===== src/rtl/cla_share_arbiter_if.sv =====
`default_nettype none
// ============================================================================
// cla_share_arbiter_if - requester-side handshake and result bus
// Rev 1.0
// ============================================================================
interface cla_share_arbiter_if #(
    parameter int NREQ  = 4,
    parameter int WIDTH = 32,
    parameter int IDW   = 2
);
    logic [NREQ-1:0]       req_valid;
    logic [NREQ-1:0]       req_ready;
    logic [NREQ*WIDTH-1:0] req_a;
    logic [NREQ*WIDTH-1:0] req_b;
    logic [NREQ-1:0]       req_cin;
    logic [NREQ-1:0]       rsp_valid;
    logic [WIDTH-1:0]      rsp_sum;
    logic                  rsp_cout;
    logic [IDW-1:0]        rsp_id;

    modport master (
        output req_valid, req_a, req_b, req_cin,
        input  req_ready, rsp_valid, rsp_sum, rsp_cout, rsp_id
    );

    modport slave (
        input  req_valid, req_a, req_b, req_cin,
        output req_ready, rsp_valid, rsp_sum, rsp_cout, rsp_id
    );
endinterface
`default_nettype wire


===== src/rtl/cla_share_arbiter.sv =====
`default_nettype none
// ============================================================================
// cla_share_arbiter - round-robin sharing of one pipelined adder among NREQ
// requesters, with a tag pipeline that routes each result back to its owner.
// Rev 1.0
// ============================================================================
module cla_share_arbiter #(
    parameter int NREQ  = 4,
    parameter int WIDTH = 32,
    parameter int LAT   = 2,
    parameter int IDW   = 2,
    parameter int CNTW  = 16
) (
    input  logic                 clk,
    input  logic                 rst_n,
    cla_share_arbiter_if.slave   bus,
    output logic [WIDTH-1:0]     add_a,
    output logic [WIDTH-1:0]     add_b,
    output logic                 add_cin,
    input  logic [WIDTH-1:0]     add_sum,
    input  logic                 add_cout,
    output logic                 busy,
    output logic [CNTW-1:0]      issue_cnt
);

    logic [IDW-1:0]            ptr_q, ptr_d;
    logic [NREQ-1:0]           hi_req;
    logic [NREQ-1:0]           grant_oh;
    logic                      grant_any;
    logic [IDW-1:0]            grant_id;

    logic [WIDTH-1:0]          sel_a, sel_b;
    logic                      sel_cin;

    logic [WIDTH-1:0]          add_a_q, add_a_d;
    logic [WIDTH-1:0]          add_b_q, add_b_d;
    logic                      add_cin_q, add_cin_d;

    logic                      issue_v_q, issue_v_d;
    logic [IDW-1:0]            issue_id_q, issue_id_d;
    logic [LAT-1:0]            tag_v_q, tag_v_d;
    logic [LAT-1:0][IDW-1:0]   tag_id_q, tag_id_d;

    logic [CNTW-1:0]           cnt_q, cnt_d;

    // Requesters at or above ptr take precedence; otherwise wrap to the lowest valid one.
    always_comb begin
        hi_req    = '0;
        grant_any = 1'b0;
        grant_id  = '0;
        for (int i = 0; i < NREQ; i++) begin
            hi_req[i] = bus.req_valid[i] && (IDW'(i) >= ptr_q);
        end
        for (int i = NREQ - 1; i >= 0; i--) begin
            if (bus.req_valid[i]) begin
                grant_any = 1'b1;
                grant_id  = IDW'(i);
            end
        end
        for (int i = NREQ - 1; i >= 0; i--) begin
            if (hi_req[i]) begin
                grant_id = IDW'(i);
            end
        end
    end

    always_comb begin
        grant_oh = '0;
        sel_a    = '0;
        sel_b    = '0;
        sel_cin  = 1'b0;
        for (int i = 0; i < NREQ; i++) begin
            grant_oh[i] = grant_any && (grant_id == IDW'(i));
            if (grant_oh[i]) begin
                sel_a   = bus.req_a[i*WIDTH +: WIDTH];
                sel_b   = bus.req_b[i*WIDTH +: WIDTH];
                sel_cin = bus.req_cin[i];
            end
        end
    end

    assign bus.req_ready = grant_oh;

    always_comb begin
        ptr_d      = ptr_q;
        add_a_d    = add_a_q;
        add_b_d    = add_b_q;
        add_cin_d  = add_cin_q;
        issue_v_d  = grant_any;
        issue_id_d = grant_id;
        cnt_d      = cnt_q;
        if (grant_any) begin
            ptr_d     = (grant_id == IDW'(NREQ - 1)) ? '0 : grant_id + IDW'(1);
            add_a_d   = sel_a;
            add_b_d   = sel_b;
            add_cin_d = sel_cin;
            cnt_d     = cnt_q + CNTW'(1);
        end
    end

    // Tag stage LAT-1 lines up with the adder output for the same operation.
    always_comb begin
        tag_v_d     = '0;
        tag_id_d    = '0;
        tag_v_d[0]  = issue_v_q;
        tag_id_d[0] = issue_id_q;
        for (int s = 1; s < LAT; s++) begin
            tag_v_d[s]  = tag_v_q[s-1];
            tag_id_d[s] = tag_id_q[s-1];
        end
    end

    always_ff @(posedge clk or negedge rst_n) begin
        if (!rst_n) begin
            ptr_q      <= '0;
            add_a_q    <= '0;
            add_b_q    <= '0;
            add_cin_q  <= 1'b0;
            issue_v_q  <= 1'b0;
            issue_id_q <= '0;
            tag_v_q    <= '0;
            tag_id_q   <= '0;
            cnt_q      <= '0;
        end else begin
            ptr_q      <= ptr_d;
            add_a_q    <= add_a_d;
            add_b_q    <= add_b_d;
            add_cin_q  <= add_cin_d;
            issue_v_q  <= issue_v_d;
            issue_id_q <= issue_id_d;
            tag_v_q    <= tag_v_d;
            tag_id_q   <= tag_id_d;
            cnt_q      <= cnt_d;
        end
    end

    always_comb begin
        bus.rsp_valid = '0;
        for (int i = 0; i < NREQ; i++) begin
            bus.rsp_valid[i] = tag_v_q[LAT-1] && (tag_id_q[LAT-1] == IDW'(i));
        end
        bus.rsp_sum  = tag_v_q[LAT-1] ? add_sum           : '0;
        bus.rsp_cout = tag_v_q[LAT-1] ? add_cout          : 1'b0;
        bus.rsp_id   = tag_v_q[LAT-1] ? tag_id_q[LAT-1]   : '0;
    end

    assign add_a     = add_a_q;
    assign add_b     = add_b_q;
    assign add_cin   = add_cin_q;
    assign busy      = issue_v_q || (|tag_v_q);
    assign issue_cnt = cnt_q;

endmodule
`default_nettype wire


===== src/flat_wrapper.sv =====
// flat-port wrapper written by rule: the top's interface ports become plain ports
module cla_share_arbiter_flat 
#(
    parameter int NREQ  = 4,
    parameter int WIDTH = 32,
    parameter int LAT   = 2,
    parameter int IDW   = 2,
    parameter int CNTW  = 16
)
  (clk, rst_n, add_a, add_b, add_cin, add_sum, add_cout, busy, issue_cnt, bus_req_valid, bus_req_a, bus_req_b, bus_req_cin, bus_req_ready, bus_rsp_valid, bus_rsp_sum, bus_rsp_cout, bus_rsp_id);
  cla_share_arbiter_if #(.NREQ(NREQ), .WIDTH(WIDTH), .IDW(IDW)) bus_i ();
  input  logic clk;
  input  logic rst_n;
  output logic [WIDTH-1:0] add_a;
  output logic [WIDTH-1:0] add_b;
  output logic add_cin;
  input  logic [WIDTH-1:0] add_sum;
  input  logic add_cout;
  output logic busy;
  output logic [CNTW-1:0] issue_cnt;
  input wire logic [$bits(bus_i.req_valid)-1:0] bus_req_valid;
  input wire logic [$bits(bus_i.req_a)-1:0] bus_req_a;
  input wire logic [$bits(bus_i.req_b)-1:0] bus_req_b;
  input wire logic [$bits(bus_i.req_cin)-1:0] bus_req_cin;
  output wire logic [$bits(bus_i.req_ready)-1:0] bus_req_ready;
  output wire logic [$bits(bus_i.rsp_valid)-1:0] bus_rsp_valid;
  output wire logic [$bits(bus_i.rsp_sum)-1:0] bus_rsp_sum;
  output wire logic [$bits(bus_i.rsp_cout)-1:0] bus_rsp_cout;
  output wire logic [$bits(bus_i.rsp_id)-1:0] bus_rsp_id;
  assign bus_i.req_valid = bus_req_valid;
  assign bus_i.req_a = bus_req_a;
  assign bus_i.req_b = bus_req_b;
  assign bus_i.req_cin = bus_req_cin;
  assign bus_req_ready = bus_i.req_ready;
  assign bus_rsp_valid = bus_i.rsp_valid;
  assign bus_rsp_sum = bus_i.rsp_sum;
  assign bus_rsp_cout = bus_i.rsp_cout;
  assign bus_rsp_id = bus_i.rsp_id;
  cla_share_arbiter #(.NREQ(NREQ), .WIDTH(WIDTH), .LAT(LAT), .IDW(IDW), .CNTW(CNTW)) u_core (.clk(clk), .rst_n(rst_n), .bus(bus_i), .add_a(add_a), .add_b(add_b), .add_cin(add_cin), .add_sum(add_sum), .add_cout(add_cout), .busy(busy), .issue_cnt(issue_cnt));
endmodule

===== config.mk =====
export PLATFORM = asap7
export DESIGN_NAME = cla_share_arbiter_flat
export DESIGN_NICKNAME = d
export VERILOG_FILES = /design/src/rtl/cla_share_arbiter_if.sv /design/src/rtl/cla_share_arbiter.sv /design/src/flat_wrapper.sv
export SDC_FILE = /design/constraint.sdc
export NUM_CORES = 1
export LEC_CHECK = 0
export BUFFER_PORTS_ARGS = -buffer_cell BUFx3_ASAP7_75t_R
export CAP_MARGIN = 20
export CORE_MARGIN = 3
export CORE_UTILIZATION = 48
export CORNER = BC
export CTS_CLUSTER_SIZE = 16
export DETAILED_ROUTE_END_ITERATION = 8
export PLACE_DENSITY = 0.95
export SLEW_MARGIN = 25
export SYNTH_ARGS = -nofsm -noshare
export SYNTH_HDL_FRONTEND = slang
export SYNTH_SLANG_ARGS = --single-unit

===== constraint.sdc =====
# times in ps, capacitances in fF
create_clock -name clk -period 310 [get_ports clk]
set_input_delay 31 -clock clk [delete_from_list [all_inputs] [get_ports clk]]
set_output_delay 31 -clock clk [all_outputs]
set_load 5 [all_outputs]

==> flow_results.org, run 1 <==
** Run status
- The run finished with clean final reports.

** Drt
- The first detailed-routing pass took 4 iterations.
- The detail route stage leaves a number of antenna-violating nets equal to 0.
- The routed layout has 8,368 vias.
- Dividing the detail-routed wire length by the instance count gives 3.29 um.
- The routed design has 3770 um of wire.
- For this block, the initial DRC count from the detailed router was 242.
- In the routed design, unresolved DRC markers number 0.
- In the routed layout, each cell is associated on average with a via count of 7.30.

** Global routing
- The via count of the first global-routing pass came to 7,855.
- First-pass GRT wire length :: 5200 um
- GR Overflow Total :: 0
- Entering global routing, the biggest net connects 52 pins.
- Combined global-route utilization of all metal layers :: 12.0%

** Pwr
- Reported net switching power :: 839 uW
- Part of the power in combinational logic :: 54.5%
- Cell internal power was estimated by the tool at 1.29 mW.
- Proportion of total power due to net switching :: 39.4%
- Power per cell area :: 16,900 nW/um^2
- The worst-case IR drop observed on VDD is 4730 uV.
- Proportion of power drawn by flip-flops and latches :: 31.0%
- Leakage power :: 66.6 nW
- The clock network is responsible for 14.5% of the overall power.

** Floorplanning
- DIE WIDTH :: 19.1 um
- Top-Level Pins :: 424
- Initial cell density of the core :: 49.6%
- Row count :: 47
- Overall die height :: 19.1 um
- Die footprint :: 363 sq um
- Core area :: 165 sq um

** Placement
- Port bufs :: 423
- The wire-length estimate of the detail-placed layout is 3160 um.
- Dpl cells :: 1,109
- At the end of routability-driven placement, the weighted congestion stood at 0.588.
- Post-Place Setup Slack :: 59.1 ps
- Once placement finished, the instance area stood at 122 sq um.

** Critical path
- The worst setup path is launched from a flip-flop.
- Register-to-Register Setup Slack :: 43 ps
- Required time at the worst-slack endpoint :: 279 ps
- The worst setup path is captured at an output port.
- Startpoint of the worst-slack reg-to-reg timing path :: u_core.ptr_q[1]$_DFFE_PN0P_
- Worst EP arrival :: 267 ps
- Reg-to-Reg End :: u_core.add_b[9]$_DFFE_PN0P_
- Worst Reg-to-Reg Cells :: 7
- Highest fanout seen on the critical path :: 29
- The setup path with the least slack is of type flip-flop to output port.

** Clock tree
- CTS placed an instance of BUFx4 at the clock tree root.
- Clock buffer depth :: 2
- Clock latency reported for the late side of the worst-skew pair :: 49 ps
- For this design, the sink count on the clock tree is 92.
- CTS H-tree lvls :: 3
- TritonCTS built the clock tree.
- Clock edge transition at the registers on the reported setup and hold paths :: 21 ps
- Number of hold buffers added after CTS :: 21
- In this run, CTS created clock tree buffers numbering 9.
- Setup repair bufs after CTS :: 0
- Gates resized, CTS repair :: 0

** Timing
- Setup violations remaining at the end of the flow were counted as 0.
- Of the available clock period, the critical path in the final layout requires 96.2%.
- Setup repair after global routing left no endpoint under its margin.
- Achievable clock frequency :: 3350 MHz
- At the pin with the least slew margin, the transition time is 161 ps.
- For the final database, setup skew stands at 3.07 ps.
- Minimum period implied by the final worst setup slack :: 298 ps
- Min Hold Slack :: 2.98 ps
- After routing, the total negative slack on setup checks comes to 0 ps.
- Worst relative slew slack :: 49.8%
- Count of final hold-check violations :: 0
- Once routing completed, OpenROAD measured the worst setup slack at 11.9 ps.
- Count of pins over their slew limit :: 0

** Yosys
- The cell area that synthesis handed to floorplanning was 81.9 sq um.
- Number of distinct library cells after synthesis :: 35
- Number of warnings printed during yosys synthesis :: 1
- Synthesis produced a netlist whose cell count is 543.
- Mean area per synthesized cell :: 0.151 sq um
- Summing the sequential cell areas from Yosys gives 42.6% of the chip area.
- Synthesis-stage register bit count :: 92

** Layout
- Number of diodes :: 0
- Post-route cell area :: 126 sq um
- Proportion of layout cells with a drive suffix above 1 :: 57.6%
- Nets@finish :: 1,347
- Area Growth Syn to Fin :: 53.5%
- Number of standard cells in the final layout excluding fillers :: 1,147

** Min path
- In this run the worst hold path is classified as primary input to flip-flop.
- Hold Startpoint :: bus_req_valid[1]
- The path with the worst hold slack has its endpoint at u_core.issue_id_q[1]$_DFF_PN0_.
- Worst hold path stage count :: 3

** Run
- Reported max-cap violation count :: 0
how the worst max path moves through the flow:
stage                                      from                      endpoint  slack (ps)  depth (start not counted)
finish              u_core.ptr_q[0]$_DFFE_PN0P_              bus_req_ready[0]          12                          5
global route        u_core.ptr_q[0]$_DFFE_PN0P_              bus_req_ready[0]         0.8                          5
CTS                 u_core.ptr_q[0]$_DFFE_PN0P_              bus_req_ready[0]          12                          5
detailed placement             bus_req_valid[2]   u_core.add_b[2]$_DFFE_PN0P_          59                          7
global placement               bus_req_valid[2]   u_core.add_b[2]$_DFFE_PN0P_          60                          7
floorplan           u_core.ptr_q[0]$_DFFE_PN0P_  u_core.add_a[11]$_DFFE_PN0P_         119                          7
synth_stat cells:
| cell type | number | area, sq um |
|---|---|---|
| XNOR2x2 | 10 | 1.60 |
| BUFx3 | 13 | 1.14 |
| NAND2x1 | 9 | 0.787 |
| AO221x1 | 60 | 8.75 |
| OAI21x1 | 7 | 0.816 |
| OAI22x1 | 1 | 0.146 |
| OR4x1 | 5 | 0.510 |
| AO222x2 | 10 | 1.75 |
| AOI22x1 | 1 | 0.146 |
| BUFx6f | 8 | 1.17 |
| AND2x4 | 1 | 0.146 |
| DFFASRHQNx1 | 92 | 34.9 |
| OA22x2 | 47 | 6.85 |
| AOI21x1 | 1 | 0.117 |
| BUFx2 | 29 | 2.11 |
| OR3x1 | 8 | 0.700 |
| BUFx12f | 1 | 0.262 |
| INVx3 | 1 | 0.0729 |
| OA211x2 | 1 | 0.117 |
| INVx1 | 95 | 4.16 |
| AO22x2 | 1 | 0.146 |
| XNOR2x1 | 1 | 0.175 |
| AOI211x1 | 1 | 0.175 |
| NOR2x1 | 3 | 0.262 |
| AO21x1 | 11 | 0.962 |
| AO21x2 | 1 | 0.102 |
| BUFx4f | 3 | 0.350 |
| AO32x1 | 55 | 6.42 |
| OA21x2 | 3 | 0.306 |
| AND3x1 | 4 | 0.350 |
| OA31x2 | 8 | 1.75 |
| NOR3x2 | 1 | 0.292 |
| TIEHIx1 | 1 | 0.0437 |
| OR2x2 | 1 | 0.0875 |
| AND2x2 | 49 | 4.29 |
layer usage:
layer,routed length [um],share of wire [%],vias up,GRT usage [%]
M1,-,-,2948,-
M2,867,23,4114,18.9
M3,1330,35,1003,18.1
M4,905,24,301,11.7
M5,657,17,2,12.2
M6,6,0.16,0,0.200
M7,0,0,-,0
kinds of logic after synthesis:
kind of cell / count (synthesis) / synth area share (%)
other cells: 1 / 0.0534
flops: 92 / 42.6
xor+xnor: 11 / 2.17
compound gates: 208 / 34.8
buf+inv: 150 / 11.3
simple gates: 81 / 9.06
critical path, cell delays in order, from the launching register on:
cell,delay (ps)
DFFASRHQNx1,68
AO21x2,31
OAI21x1,12
OA21x2,40
BUFx3,31
BUFx3,22
final cells by class:
type,instances,area [sq um]
flip-flops and latches,92,34.9
multi-input cells,300,37.7
inverters,96,4.23
repair buffers,457,39.9
well taps,94,2.74
fillers,773,39.4
clock inverters,3,0.510
clock buffers,13,1.74
tie cells,92,4.02
stage by stage:
step	total power [mW]	utilization, %
3_3_place_gp	1.80	73.8
3_5_place_dp	1.81	73.8
5_1_grt	2.19	76.1
4_1_cts	2.13	76.1
2_1_floorplan	1.43	-
6_report	2.13	76.1
sequential cells by signal, indices dropped and copies added (netlist names), 2 cells and up:
signal and flops:
u_core.add_b 32, u_core.tag_v_q 2, u_core.tag_id_q 2, u_core.ptr_q 2
u_core.add_a 32, u_core.issue_id_q 2, u_core.issue_cnt 16, u_core.tag_id_d 2
power groups by stage:
| stage | logic, mW | registers, mW | clock network (mW) |
|---|---|---|---|
| final | 1.16 | 0.658 | 0.309 |
| after global routing | 1.20 | 0.664 | 0.322 |
| after CTS | 1.16 | 0.658 | 0.311 |
| after detailed placement | 1.14 | 0.670 | 0 |
| after global placement | 1.14 | 0.666 | 0 |
| after floorplan | 0.772 | 0.653 | 0 |
layout by cell type (no fill, tap or decap), drive strengths merged:
cell type and count:
INV 98, AOI211 1, OA211 1, AO21 12, AND3 4, AND2 50, BUF 470, DFFASRHQN 92
OA21 3, XNOR2 11, AOI21 1, AO32 55, TIEHI 92, OR2 1, AO222 10, OAI22 1
NOR3 1, AOI22 1, AO221 60, OR3 8, NAND2 9, CKINVDC 1, OA31 8, OA22 47
OR4 5, OAI21 7, AO22 1, NOR2 3
(Power assumes the default switching activity.)
==> run 2, diff against run 1 <==
--- a/config.mk
+++ b/config.mk
@@ -8,11 +8,11 @@
 export BUFFER_PORTS_ARGS = -buffer_cell BUFx3_ASAP7_75t_R
 export CAP_MARGIN = 20
 export CORE_MARGIN = 3
-export CORE_UTILIZATION = 48
+export CORE_UTILIZATION = 45
 export CORNER = BC
 export CTS_CLUSTER_SIZE = 16
 export DETAILED_ROUTE_END_ITERATION = 8
-export PLACE_DENSITY = 0.95
+export PLACE_DENSITY = 0.93
 export SLEW_MARGIN = 25
 export SYNTH_ARGS = -nofsm -noshare
 export SYNTH_HDL_FRONTEND = slang
==> flow_results.org, run 2 (synthesis results as in run 1) <==
** Clock tree
- Root buffer cell :: BUFx4
- CTS sink cnt :: 92 (unchanged)
- Clock buffer depth :: 2 (unchanged)
- The number of buffers inserted by post-CTS setup repair is 0 (unchanged).
- The post-cts resize count is 0 (unchanged).
- Clock latency reported for the late side of the worst-skew pair :: 49 ps (about the same)
- Number of hold buffers added after CTS :: 22 (+4.8%)
- The clock buffer count from CTS is 9 (unchanged).
- The number of levels in the clock H-tree is 3 (unchanged).
- CTS tree :: built
- The clock-pin slew of the registers on the worst-case setup and hold paths was 22 ps (about the same).

** Drt
- Violation count after the first detailed-routing iteration :: 215 (-11%)
- The first-pass detailed-route iteration total came to 4 (unchanged).
- Final routed wirelength across all metal layers :: 3750 um (-0.53%)
- The average via count per standard cell is 7.35 (+0.74%).
- Detail Route Antenna Nets :: 0 (unchanged)
- The wire length per cell came to 3.25 um (-0.96%).
- DR DRC count :: 0 (unchanged)
- Number of vias after detailed routing :: 8,467 (+1.2%)

** Layout
- Sequential cell area :: 34.9 sq um (unchanged)
- Leaving out fill and tap cells, the most frequent cell in the layout is BUFx3.
- Multi-input combinational cell area :: 37.7 sq um (unchanged)
- Number of standard cells in the final layout excluding fillers :: 1,152 (+0.44%)
- The final antenna diode count was 0 (unchanged).
- Commonest non-fill, non-tap cells in the layout :: 432 x BUFx3, 95 x INVx1, 92 x DFFASRHQNx1, 92 x TIEHIx1, 60 x AO221x1
- The number of nets at the end of the flow is 1,348 (+0.074%).
- Number of filler instances in the final layout :: 871 (+13%)
- The share of final-layout standard cells stronger than drive strength 1 was 57.7% (about the same).
- The area growth from synthesis to layout is 53.3%.

** Placement
- Port bufs :: 423 (unchanged)
- The post-placement worst setup slack was 71.0 ps (+11.9 ps).
- Placer congestion estimate :: 0.586 (-0.32%)
- Detailed-placement wirelength estimate :: 3130 um (-1.2%)
- Dpl cells :: 1,113 (+0.36%)

** Pwr
- Total Power :: 2.09 mW (-1.5%)
- Power per cell area :: 16,700 nW/um^2 (-1.4%)
- Leakage power :: 66.2 nW (-0.51%)
- The maximum vdd drop is 4710 uV (-0.39%).

** Critical path
- Cell at the slowest stage of the critical path :: DFFASRHQNx1
- Critical Path End Type :: output port
- The worst setup path is of the flip-flop to output port kind.
- Traced cell by cell, the critical path runs through AND2x4, OAI22x1, AO22x2, AND2x2, BUFx3.
- Required time at the worst-slack endpoint :: 279 ps (about the same)
- On the critical path the largest part of the delay comes from flip-flops.
- Register-to-Register Setup Slack :: 55 ps (+12 ps)
- The delay of the slowest critical-path stage came to 68 ps (about the same).
- The arrival time of the worst setup path came to 264 ps (-3 ps).
- The maximum fanout count along the critical path was 29 (unchanged).
- The sum of buffers and inverters on the critical path was 1 (-1).
- STA classifies the critical path startpoint as a flip-flop.

** Floorplanning
- The core area came to 178 sq um (+7.7%).
- Die footprint :: 380 sq um (+4.5%)
- The number of I/O pins was 424 (unchanged).
- The overall die height came to 19.5 um (+2.2%).
- DIE WIDTH :: 19.5 um (+2.2%)
- The number of standard-cell rows in the floorplan is 49 (+4.3%).
- Initial cell density of the core :: 46.1% (-3.6 points)

** Timing
- The headroom to the max-slew limit is 53.4% (+3.6 points).
- Final setup slack of the worst path :: 14.8 ps (+2.89 ps)
- Skew final :: 2.61 ps (-0.459 ps)
- The slew at the pin closest to its max-slew limit is 149 ps (-11.4 ps).
- The number of pins exceeding their max-slew limit in the final report was 0 (unchanged).
- The final setup TNS was 0 ps (unchanged).
- The final critical delay including setup and external delays came to 295 ps (-2.89 ps).
- The final count of negative-setup-slack endpoints came to 0 (unchanged).
- Final critical-path share of the clock period :: 95.2% (-0.93 points)
- The maximum frequency from static timing analysis is 3390 MHz (+0.98%).
- Count of final hold-check violations :: 0 (unchanged)
- Setup repair after global routing left no endpoint under its margin.

** Global routing
- GR Overflow Total :: 0 (unchanged)
- The largest net degree at the start of global routing is 61 (+17%).
- The global-route wire length before repair is 5200 um (about the same).
- Combined global-route utilization of all metal layers :: 11.4% (-0.60 points)
- Via count of the first global-routing pass :: 8,026 (+2.2%)

** Run
- The max-capacitance violation count came to 0 (unchanged).

** Min path
- Path type of the worst min-delay path :: primary input to flip-flop

** Run status
- The flow ran to the end, and the final reports show no timing, DRC or antenna violations.
-- run 2: cell types whose count changed in the layout (fill, tap and decap cells not counted) --
cell / previous run / this run
INVx5: 0 / 3
CKINVDCx6p67: 1 / 0
BUFx8: 2 / 0
BUFx3: 431 / 432
BUFx6f: 4 / 3
BUFx12: 2 / 1
CKINVDCx5p33: 0 / 1
INVx3: 2 / 1
BUFx2: 22 / 24
-- run 2: metrics by stage --
stage / hold WS, ps / cell area, sq um / utilization [%]
2_1_floorplan: 14.1 / 85.9 / -
3_3_place_gp: 31.0 / 122 / 68.6
3_5_place_dp: 31.1 / 122 / 68.6
4_1_cts: 1.43 / 126 / 70.6
5_1_grt: 2.01 / 126 / 70.6
6_report: 3.93 / 126 / 70.6
-- run 2: worst paths after layout --
path,cells past startpoint,to,startpoint
max,5,bus_req_ready[2],u_core.ptr_q[0]$_DFFE_PN0P_
min,2,u_core.ptr_q[1]$_DFFE_PN0P_,bus_req_valid[2]
max reg2reg,7,u_core.add_b[18]$_DFFE_PN0P_,u_core.ptr_q[1]$_DFFE_PN0P_
min reg2reg,1,u_core.tag_id_q[2]$_DFF_PN0_,u_core.tag_id_d[2]$_DFF_PN0_
max in group asynchronous,3,u_core.add_b[10]$_DFFE_PN0P_,rst_n
min in group asynchronous,2,u_core.add_a[30]$_DFFE_PN0P_,rst_n
-- run 2: metal layers --
layer	vias to the layer above	wire (um)	global-route usage, %
M7	-	0	0
M2	4167	923	18.9
M4	294	905	11.1
M3	1053	1340	17.4
M6	0	0	0
M1	2951	-	-
M5	2	580	10.5
-- run 2: area by class of cell --
| type | count | area share, % |
|---|---|---|
| sequential | 92 | 27.8 |
| inverter | 96 | 3.37 |
| tie | 92 | 3.20 |
| clock inverter | 5 | 0.569 |
| tap | 98 | 2.28 |
| timing repair buffer | 458 | 31.8 |
| multi-input combinational | 300 | 30.1 |
| clock buffer | 11 | 0.975 |
-- run 2: where the power goes --
| part | internal (mW) | leakage, nW | switching, mW |
|---|---|---|---|
| clock | 0.109 | 1.36 | 0.168 |
| combinational | 0.558 | 54.1 | 0.603 |
| sequential | 0.579 | 10.8 | 0.0779 |
| total | 1.25 | 66.2 | 0.849 |
